### config.mk
export PLATFORM = ihp-sg13g2
export DESIGN_NAME = instr_encoder
export DESIGN_NICKNAME = d
export VERILOG_FILES = /design/src/rtl/instr_encoder.sv
export SDC_FILE = /design/constraint.sdc
export NUM_CORES = 1
export LEC_CHECK = 0
export ABC_AREA = 1
export BUFFER_PORTS_ARGS = -buffer_cell sg13g2_buf_1
export CELL_PAD_IN_SITES_DETAIL_PLACEMENT = 0
export CELL_PAD_IN_SITES_GLOBAL_PLACEMENT = 1
export CORE_AREA = 35 35 155 158
export DETAILED_ROUTE_END_ITERATION = 16
export DIE_AREA = 0 0 190 193
export PLACE_DENSITY = 0.89
export SYNTH_ARGS = -nofsm -noshare
export SYNTH_HDL_FRONTEND = slang
export SYNTH_SLANG_ARGS = --single-unit
### constraint.sdc
create_clock -name clk -period 4.5 [get_ports clk]
set_clock_uncertainty 0.2 [all_clocks]
set_input_delay 0.9 -clock clk [delete_from_list [all_inputs] [get_ports clk]]
set_output_delay 0.9 -clock clk [all_outputs]
set_load 0.01 [all_outputs]
### src/rtl/instr_encoder.sv
// rtl/instr_encoder.sv - packs decoded RV32I fields into instruction words and streams them into IMEM
// Range/alignment checks mirror ImmGen so that each word decodes back to the supplied immediate.
module instr_encoder #(
  parameter int ADDR_WIDTH = 8
) (
  input  logic                  clk,
  input  logic                  rst,
  input  logic                  start,
  input  logic                  in_valid,
  output logic                  in_ready,
  input  logic [2:0]            fmt,
  input  logic [6:0]            opcode,
  input  logic [4:0]            rd,
  input  logic [4:0]            rs1,
  input  logic [4:0]            rs2,
  input  logic [2:0]            funct3,
  input  logic [6:0]            funct7,
  input  logic [31:0]           imm,
  input  logic                  last,
  output logic                  wr_en,
  output logic [ADDR_WIDTH-1:0] wr_addr,
  output logic [31:0]           wr_data,
  output logic [ADDR_WIDTH:0]   count,
  output logic                  done,
  output logic                  err,
  output logic [1:0]            err_code
);

  typedef enum logic [1:0] {IDLE, LOAD, FULL} state_t;

  localparam logic [ADDR_WIDTH:0] CNT_ONE = {{ADDR_WIDTH{1'b0}}, 1'b1};

  state_t             state;
  state_t             state_nx;
  logic               accept;
  logic               legal;
  logic               last_addr;
  logic [1:0]         chk_code;
  logic [31:0]        word;
  logic signed [31:0] imm_s;

  assign imm_s     = imm;
  assign in_ready  = (state == LOAD);
  assign done      = (state == FULL);
  assign accept    = in_valid && in_ready && !start;
  assign legal     = (chk_code == 2'd0);
  assign last_addr = (count[ADDR_WIDTH-1:0] == {ADDR_WIDTH{1'b1}});

  // Field packing and immediate legality for the beat currently presented.
  always_comb begin
    word     = 32'h0;
    chk_code = 2'd0;
    case (fmt)
      3'd0: word = {funct7, rs2, rs1, funct3, rd, opcode};
      3'd1: begin
        word = {imm[11:0], rs1, funct3, rd, opcode};
        if (imm_s < -32'sd2048 || imm_s > 32'sd2047) chk_code = 2'd1;
      end
      3'd2: begin
        word = {imm[11:5], rs2, rs1, funct3, imm[4:0], opcode};
        if (imm_s < -32'sd2048 || imm_s > 32'sd2047) chk_code = 2'd1;
      end
      3'd3: begin
        word = {imm[12], imm[10:5], rs2, rs1, funct3, imm[4:1], imm[11], opcode};
        if (imm_s < -32'sd4096 || imm_s > 32'sd4094) chk_code = 2'd1;
        else if (imm[0])                             chk_code = 2'd2;
      end
      3'd4: begin
        word = {imm[31:12], rd, opcode};
        if (imm[11:0] != 12'h000) chk_code = 2'd1;
      end
      3'd5: begin
        word = {imm[20], imm[10:1], imm[11], imm[19:12], rd, opcode};
        if (imm_s < -32'sd1048576 || imm_s > 32'sd1048574) chk_code = 2'd1;
        else if (imm[0])                                   chk_code = 2'd2;
      end
      default: chk_code = 2'd3;
    endcase
  end

  always_ff @(posedge clk or posedge rst) begin
    if (rst) state <= IDLE;
    else     state <= state_nx;
  end

  // An illegal final beat still ends the session; a legal one also ends it on the last address.
  always_comb begin
    state_nx = state;
    if (start) begin
      state_nx = LOAD;
    end else if (accept) begin
      if (last || (legal && last_addr)) state_nx = FULL;
    end
  end

  always_ff @(posedge clk or posedge rst) begin
    if (rst) begin
      wr_en    <= 1'b0;
      wr_addr  <= '0;
      wr_data  <= 32'h0;
      count    <= '0;
      err      <= 1'b0;
      err_code <= 2'd0;
    end else begin
      wr_en <= 1'b0;
      if (start) begin
        count    <= '0;
        err      <= 1'b0;
        err_code <= 2'd0;
      end else if (accept) begin
        if (legal) begin
          wr_en   <= 1'b1;
          wr_addr <= count[ADDR_WIDTH-1:0];
          wr_data <= word;
          count   <= count + CNT_ONE;
        end else begin
          err <= 1'b1;
          if (!err) err_code <= chk_code;
        end
      end
    end
  end

endmodule

==> reports/qor.yml, run 1 <==
pwr:
  irDropWorstVdd_mv: 2.21
  power_density_nw_per_um2: 179
  power_uw: 1220
  power.leakage_uw: 0.472
critical_path:
  crit_required_ps: 4410
  critPathKind: "input pin to flop"
  slowest_delay_ps: 170
  worstReg2RegEnd: "state[0]"
  cp_common_cell: "buf_1"
  r2r-start: "count[0]"
  ff2ff_path_depth: 15
  critical_path.slowest_cell: "nand3_1"
  timing.critical_path.buf_inv: 7
  path_cells: "buf_1 > inv_4 > buf_1 > nor2_2 > a22oi_1 > nor2b_1 > nand2_2 > nand2_2 > nor2_2 > nand3_1 > nor3_2 > nand2_2 > buf_1 > buf_1 > buf_1 > buf_1 > o21ai_1"
  worstPathMaxFanout: 8
  worst-r2r-setup-slack_ps: 2780
  end_kind: "flop"
  worst_setup_path_start_kind: "input pin"
  cp_top_family: "buffers and inverters"
  critPathArrivalTime_ps: 2800
clock_tree:
  post-cts-setup-buffers: 0
  htree_levels: 3
  clk_pin_slew_ps: 50
  cts_buffers: 9
  clock_latency_ps: 240
  cts_root_buf: "buf_4"
  cts_resized: 0
  ctsHoldBuffers: 0
  cts.sinks: 55
  cts_tree: "built"
  clock_path_buffers: 2
timing:
  fin_tns_setup_ps: 0
  setup_viol: 0
  slew_headroom_pct: 83.3
  fmax_ghz: 0.345
  post-route-period-util_pct: 64.4
  rsz0062_at_grt: "false"
  finalHoldViolCount: 0
  slew_violations: 0
  layout_setup_ws_ps: 1600
  tightest_slew_ps: 419
  finalCriticalPeriod_ps: 2900
  drv_fanout: 0
layout:
  drive_above_1_share_pct: 8.93
  num-nets-final: 622
  n_antenna_cell: 0
  multi_input_area_um2: 2650
  n_fill_cell: 868
  final_util_pct: 48.7
  design_area_um2: 6810
  register_area_um2: 2690
  area_delta_synth_final_pct: 14.7
global_routing:
  grt_util_all_layers_pct: 5.74
  grt_max_degree: 9
  overflow: 0
  antenna_found_initial: 0
  grt_pass1_wl_mm: 23.3
  grt_pass1_vias: 3300
die:
  std_cell_rows: 31
  num_tap_cells: 0
  die_width_um: 190
  die_h_um: 193
  start_util_pct: 42.4
  ios: 127
  dieArea_um2: 36700
  core_um2: 14000
yosys:
  synth.most_common_cell: "nand2_1"
  synth_area_um2: 5940
  synth_top_area_share_pct: 45.3
  postSynthCellCount: 398
  synth_cell_type_count: 28
  ys_warn_count: 1
  synth_area_leader_cell: "dfrbpq_1"
  ys_seq_area_share_pct: 45.3
  synth_ff_type: "dfrbpq_1"
  synthTopCellsByArea: "dfrbpq_1, nand2_1, o21ai_1"
  avgSynthCellArea_um2: 14.9
  synth_nets: 470
  synth_common_cells: "nand2_1, dfrbpq_1, o21ai_1, inv_1, nor2_1"
  synth-seq-cells: 55
place:
  gp_congestion: 0.535
  numPortBuffers: 126
  preCtsSetupSlack_ps: 1400
  placed_cell_area_um2: 6680
  hpwl_mm: 13.8
run_status:
  run_status: "finished, final reports clean"
drt:
  final_antenna_net_count: 0
  wl_per_cell_um: 28.8
  routed_via_density: 5.71
  finalWirelength_mm: 15.8
  via_count: 3133
  drc: 0
  drtPass1Iterations: 5
  drt_iter0_drc: 206
worst_hold_path:
  hold_path_depth: 2
  hold_start: "wr_addr[3]"
  hold_class: "flop to flop"
  whs_endpoint: "wr_addr[3]"
job:
  cap_violations: 0
[cell families after synthesis]
logic type	after synthesis	share of synthesized area [%]
AND/OR/NAND/NOR	203	28.0
buffers and inverters	51	10.1
AO/OA/AOI/OAI	81	14.6
flip-flops	55	45.3
XOR/XNOR	8	1.95
[registers in the layout, indices dropped and copies added, names as in the netlist]
| name | flops |
|---|---|
| wr_data | 32 |
| count | 9 |
| wr_addr | 8 |
| err_code | 2 |
| state | 2 |
| err | 1 |
| wr_en | 1 |
[power by group]
part,switching (uW),internal [uW]
clock network,101,74.4
logic,139,85.4
registers,30.5,786
[cells in the final DEF, fill, tap and decap left out]
cell      instances
a21oi_1           3
a21oi_2          10
a221oi_1         12
a22oi_1           7
and2_1           11
buf_1           153
buf_4             9
dfrbpq_1         55
inv_1            36
inv_2             2
inv_4             2
nand2_1         103
nand2_2           8
nand2b_1          5
nand2b_2          1
nand3_1           8
nand3b_1          1
nand4_1           3
nor2_1           33
nor2_2           15
nor2b_1           9
nor2b_2           1
nor3_1            3
nor3_2            1
nor4_1            1
o21ai_1          49
xnor2_1           8
[routing by layer]
layer	track usage, %	vias to the layer above	routed length [um]
Metal1	-	1652	-
Metal2	14.0	1397	8120
Metal3	9.46	84	7310
Metal4	0	0	349
Metal5	0	-	0
[worst max-delay path by stage]
stage | slack, ps | startpoint | to | depth (start not counted)
finish | 1600 | fmt[1] | count[5] | 17
global route | 1410 | fmt[1] | count[5] | 17
CTS | 1640 | fmt[1] | count[5] | 17
detailed placement | 1400 | fmt[1] | count[5] | 17
global placement | 1540 | fmt[1] | count[5] | 17
floorplan | 2230 | rst | count[0] | 1
[worst reg2reg max path, stage delays in order, from the launching register on]
cell and delay (ps):
dfrbpq_1 260, nand2_1 110, nor2_1 110, inv_1 60
nor2_2 70, inv_1 40, nor2_1 90, inv_1 50
nor2_1 110, nand2_2 80, nor2_1 130, nand3_1 110
nand2_1 70, nand2_2 60, nand2_1 40, nand2_1 40
[final cells by class]
cell class              count  area share, %
repair buffers            153           16.3
clock buffers               9           1.92
inverters                  39           3.33
flip-flops and latches     55           39.5
clock inverters             1         0.0799
multi-input cells         292           38.8
[through the flow]
| stage | hold slack [ps] | std cells |
|---|---|---|
| after floorplan | 72.9 | 398 |
| after global placement | 76.3 | 539 |
| after detailed placement | 80.0 | 539 |
| after CTS | 95.1 | 549 |
| after global routing | 104 | 549 |
| final | 88.4 | 549 |
(Power assumes the default switching activity.)
==> run 2: changes to the inputs <==
--- a/config.mk
+++ b/config.mk
@@ -9,10 +9,10 @@
 export BUFFER_PORTS_ARGS = -buffer_cell sg13g2_buf_1
 export CELL_PAD_IN_SITES_DETAIL_PLACEMENT = 0
 export CELL_PAD_IN_SITES_GLOBAL_PLACEMENT = 1
-export CORE_AREA = 35 35 155 158
+export CORE_AREA = 35 35 167 170
 export DETAILED_ROUTE_END_ITERATION = 16
-export DIE_AREA = 0 0 190 193
-export PLACE_DENSITY = 0.89
+export DIE_AREA = 0 0 202 205
+export PLACE_DENSITY = 0.79
 export SYNTH_ARGS = -nofsm -noshare
 export SYNTH_HDL_FRONTEND = slang
 export SYNTH_SLANG_ARGS = --single-unit
==> constraint.sdc (replaced) <==
create_clock -name clk -period 2.5 [get_ports clk]
set_clock_uncertainty 0.2 [all_clocks]
set_input_delay 0.5 -clock clk [delete_from_list [all_inputs] [get_ports clk]]
set_output_delay 0.5 -clock clk [all_outputs]
set_load 0.01 [all_outputs]
==> reports/qor.yml, run 2 (synthesis gave the netlist of run 1 again) <==
run_status:
  run_status: "finished, final reports clean"
die:
  dieArea_um2: 41400
  ios: 127
  num_tap_cells: 0
  start_util_pct: 35.2
  core_um2: 16900
  die_width_um: 202
  die_h_um: 205
  std_cell_rows: 34
global_routing:
  antenna_found_initial: 0
  grt_pass1_wl_mm: 24.1
  grt_pass1_vias: 3313
  grt_util_all_layers_pct: 5.28
  overflow: 0
  grt_max_degree: 9
clock_tree:
  clock_latency_ps: 240
  post-cts-setup-buffers: 0
  clock_path_buffers: 2
  ctsHoldBuffers: 0
  cts_buffers: 9
  cts_root_buf: "buf_4"
  clk_pin_slew_ps: 50
  cts_tree: "built"
  htree_levels: 3
  cts.sinks: 55
  cts_resized: 0
critical_path:
  worstPathMaxFanout: 8
  cp_common_cell: "nand2_2"
  critical_path.slowest_cell: "buf_1"
  crit_required_ps: 2410
  critPathKind: "input pin to flop"
  slowest_delay_ps: 170
  end_kind: "flop"
  critPathArrivalTime_ps: 1980
  worst_setup_path_start_kind: "input pin"
  path_cells: "buf_1 > nor2_2 > a22oi_1 > nor2b_1 > nand2_2 > nand2_2 > nor2_2 > nand3_1 > nor3_2 > nand2_2 > buf_2 > buf_1 > o21ai_1"
layout:
  num-nets-final: 627
  final_cell_mix: "buf_1, nand2_1, dfrbpq_1, o21ai_1, inv_1"
  n_antenna_cell: 0
  area_delta_synth_final_pct: 15.6
  final_common_cell: "buf_1"
  regMostFlops: "wr_data"
  drive_above_1_share_pct: 9.39
  top_regs: "wr_data x32, count x9, wr_addr x8"
  largest_reg_flops: 32
drt:
  drt_iter0_drc: 195
  via_count: 3092
  metal3_wirelength_mm: 7.92
  final_antenna_net_count: 0
  drc: 0
  drtPass1Iterations: 4
  wl_metal4_um: 197
  wl_per_cell_um: 29.3
  metal2_length_mm: 8.10
  finalWirelength_mm: 16.2
  routed_via_density: 5.58
timing:
  setup_viol: 0
  rsz0062_at_grt: "false"
  fmax_ghz: 0.482
  post-route-period-util_pct: 82.9
  fin_tns_setup_ps: 0
  drv_fanout: 0
  finalHoldViolCount: 0
  slew_violations: 0
  finalCriticalPeriod_ps: 2070
  slew_headroom_pct: 81.7
  tightest_slew_ps: 459
place:
  hpwl_mm: 14.3
  numPortBuffers: 126
  gp_congestion: 0.555
pwr:
  power_density_nw_per_um2: 319
  power_uw: 2190
  irDropWorstVdd_mv: 3.63
  power.leakage_uw: 0.643
worst_hold_path:
  hold_class: "flop to flop"
job:
  cap_violations: 0
==> run 2: changes by cell type in the layout (fill, tap and decap cells not counted) <==
cell	previous run	this run
buf_2	0	2
buf_8	0	1
buf_1	153	155
==> run 2: final timing paths <==
check | cells after the start | startpoint | slack, ps | end
max | 13 | fmt[2] | 430 | wr_data[2]
min | 2 | wr_addr[5] | 90 | wr_addr[5]
max reg2reg | 15 | count[0] | 830 | state[1]
min reg2reg | 2 | wr_addr[5] | 90 | wr_addr[5]
max in group asynchronous | 4 | rst | 1130 | wr_data[18]
min in group asynchronous | 2 | rst | 390 | wr_addr[0]
==> run 2: per-stage QoR <==
stage | utilization, % | cells | setup WS [ps] | hold WS, ps | instance area, um^2
after detailed placement | 39.8 | 544 | 204 | 79.4 | 6740
after CTS | 40.7 | 554 | 457 | 94.0 | 6870
after global routing | 40.7 | 554 | 245 | 106 | 6870
final | 40.7 | 554 | 426 | 91.3 | 6870
after floorplan | - | 398 | 629 | 72.9 | 5940
after global placement | 39.8 | 544 | 262 | 75.5 | 6740
==> run 2: report_power, final <==
part	total, uW	internal [uW]	switching (uW)
Combinational	412	156	256
Clock	311	134	176
Sequential	1470	1420	55.8
Total	2190	1710	488
==> run 2: final cells by class <==
class                      count  area, um^2
clock buffer                   9         131
clock inverter                 1        5.44
fill                        1113       10000
inverter                      39         227
multi-input combinational    292        2650
sequential                    55        2690
timing repair buffer         158        1170
==> run 2: metal layers <==
metal,track usage (%),up-vias,share of wire [%]
Metal1,-,1652,-
Metal3,9.16,34,49
Metal4,0,0,1.2
Metal5,0,-,0
Metal2,12.3,1406,50
==> run 2: worst max-delay path, delay by kind of cell <==
| kind | cells | cell delay [ps] |
|---|---|---|
| buffers and inverters | 3 | 480 |
| and+or+nand+nor | 8 | 760 |
| AOI/OAI and AO/OA | 2 | 240 |
==> run 3: changes to the inputs <==
--- a/config.mk
+++ b/config.mk
@@ -9,10 +9,10 @@
 export BUFFER_PORTS_ARGS = -buffer_cell sg13g2_buf_1
 export CELL_PAD_IN_SITES_DETAIL_PLACEMENT = 0
 export CELL_PAD_IN_SITES_GLOBAL_PLACEMENT = 1
-export CORE_AREA = 35 35 167 170
+export CORE_AREA = 35 35 160 163
 export DETAILED_ROUTE_END_ITERATION = 16
-export DIE_AREA = 0 0 202 205
-export PLACE_DENSITY = 0.79
+export DIE_AREA = 0 0 195 198
+export PLACE_DENSITY = 0.83
 export SYNTH_ARGS = -nofsm -noshare
 export SYNTH_HDL_FRONTEND = slang
 export SYNTH_SLANG_ARGS = --single-unit
==> constraint.sdc (replaced) <==
create_clock -name clk -period 2 [get_ports clk]
set_clock_uncertainty 0.2 [all_clocks]
set_input_delay 0.4 -clock clk [delete_from_list [all_inputs] [get_ports clk]]
set_output_delay 0.4 -clock clk [all_outputs]
set_load 0.01 [all_outputs]
==> reports/qor.yml, run 3 (synthesis gave the netlist of run 1 again) <==
critical_path:
  end_kind: "flop"
  path_cells: "buf_1 > nand2_1 > nor2_1 > nand2_1 > nand2b_2 > nand2_2 > nand2_2 > nor2_2 > nand3_1 > nor3_2 > nand2_2 > buf_8 > buf_8 > buf_1 > o21ai_1"
  worstPathMaxFanout: 8
  crit_required_ps: 1900
  slowest_delay_ps: 150
  ff2ff_path_depth: 15
  worst-r2r-setup-slack_ps: 220
  critical_path.slowest_cell: "nand3_1"
  cp_common_cell: "nand2_2"
  worstReg2RegEnd: "state[0]"
  critPathArrivalTime_ps: 1780
  r2r-start: "count[0]"
  worst_setup_path_start_kind: "input pin"
  critPathKind: "input pin to flop"
layout:
  n_fill_cell: 1009
  regMostFlops: "wr_data"
  drive_above_1_share_pct: 11.2
  largest_reg_flops: 32
  final_util_pct: 46.0
  num-nets-final: 653
  final_common_cell: "buf_1"
  final_cells: 580
  final_cell_mix: "buf_1, nand2_1, dfrbpq_1, o21ai_1, inv_1"
  area_delta_synth_final_pct: 20.6
  top_regs: "wr_data x32, count x9, wr_addr x8"
  n_antenna_cell: 0
drt:
  drtPass1Iterations: 4
  via_count: 3085
  final_antenna_net_count: 0
  finalWirelength_mm: 15.9
  wl_per_cell_um: 27.4
  routed_via_density: 5.32
  drt_iter0_drc: 151
  drc: 0
global_routing:
  grt_max_degree: 9
  overflow: 0
  grt_pass1_wl_mm: 23.4
  antenna_found_initial: 0
  grt_util_all_layers_pct: 5.45
  grt_pass1_vias: 3254
die:
  dieArea_um2: 38600
  die_h_um: 198
  num_tap_cells: 0
  start_util_pct: 38.2
  std_cell_rows: 33
  die_width_um: 195
  ios: 127
  core_um2: 15600
worst_hold_path:
  hold_start: "wr_data[9]"
  hold_class: "flop to flop"
  whs_endpoint: "wr_data[9]"
  hold_path_depth: 2
timing:
  setup_viol: 0
  post-route-period-util_pct: 94.2
  finalCriticalPeriod_ps: 1880
  tightest_slew_ps: 296
  fmax_ghz: 0.531
  rsz0062_at_grt: "false"
  slew_headroom_pct: 88.2
  drv_fanout: 0
  layout_setup_ws_ps: 116
  finalHoldViolCount: 0
  slew_violations: 0
clock_tree:
  clock_path_buffers: 2
  clk_pin_slew_ps: 50
  cts_tree: "built"
  cts_resized: 0
  cts.sinks: 55
  cts_root_buf: "buf_4"
  cts_buffers: 9
  htree_levels: 3
  clock_latency_ps: 230
place:
  preCtsSetupSlack_ps: -161
  placed_cells: 569
  hpwl_mm: 14.1
  numPortBuffers: 126
  gp_congestion: 0.552
job:
  cap_violations: 0
pwr:
  power_density_nw_per_um2: 384
  power.leakage_uw: 0.546
  irDropWorstVdd_mv: 4.63
run_status:
  run_status: "finished, final reports clean"
## run 3: repair_timing
item	4_1_cts	5_1_grt
endpoints found under the setup margin	0	6
setup buffers	0	1
hold buffers	0	0
## run 3: critical path: cells and delay by family
family | cells | cell delay [ps]
buffers and inverters | 4 | 370
AND/OR/NAND/NOR | 10 | 860
AO/OA/AOI/OAI | 1 | 120
## run 3: metrics by stage
stage / instance area (um^2) / total power (uW) / setup TNS [ps] / hold WS (ps)
floorplan: 5940 / 2130 / 0 / 72.9
global placement: 7010 / 2390 / -91.9 / 74.3
detailed placement: 7020 / 2410 / -1150 / 78.9
CTS: 7160 / 2790 / 0 / 93.2
global route: 7170 / 2890 / 0 / 102
finish: 7170 / 2750 / 0 / 89.3
## run 3: power breakdown
| part | switching [uW] | internal, uW |
|---|---|---|
| combinational | 313 | 211 |
| clock | 222 | 168 |
| sequential | 67.2 | 1770 |
| total | 602 | 2150 |
## run 3: per-layer routing
layer / global-route usage (%) / wire [um]
Metal5: 0 / 0
Metal4: 0 / 76
Metal3: 8.74 / 6940
Metal2: 13.6 / 8890
## run 3: cell type report
type,count,area [um^2],share of cell area (%)
Clock inverter,1,5.44,0.0759
Inverter,39,227,3.16
Timing Repair Buffer,184,1460,20.4
Clock buffer,9,131,1.82
Sequential cell,55,2690,37.6
Multi-Input combinational cell,292,2650,36.9
## run 3: worst max-delay path by stage
stage | depth (start not counted) | startpoint | slack (ps) | endpoint
2_1_floorplan | 1 | rst | 230 | count[0]
3_3_place_gp | 15 | imm[18] | -20 | wr_data[6]
3_5_place_dp | 15 | imm[16] | -160 | wr_data[8]
4_1_cts | 15 | imm[16] | 90 | wr_data[8]
5_1_grt | 15 | imm[18] | 0.7 | wr_data[8]
6_report | 15 | imm[16] | 120 | wr_data[8]
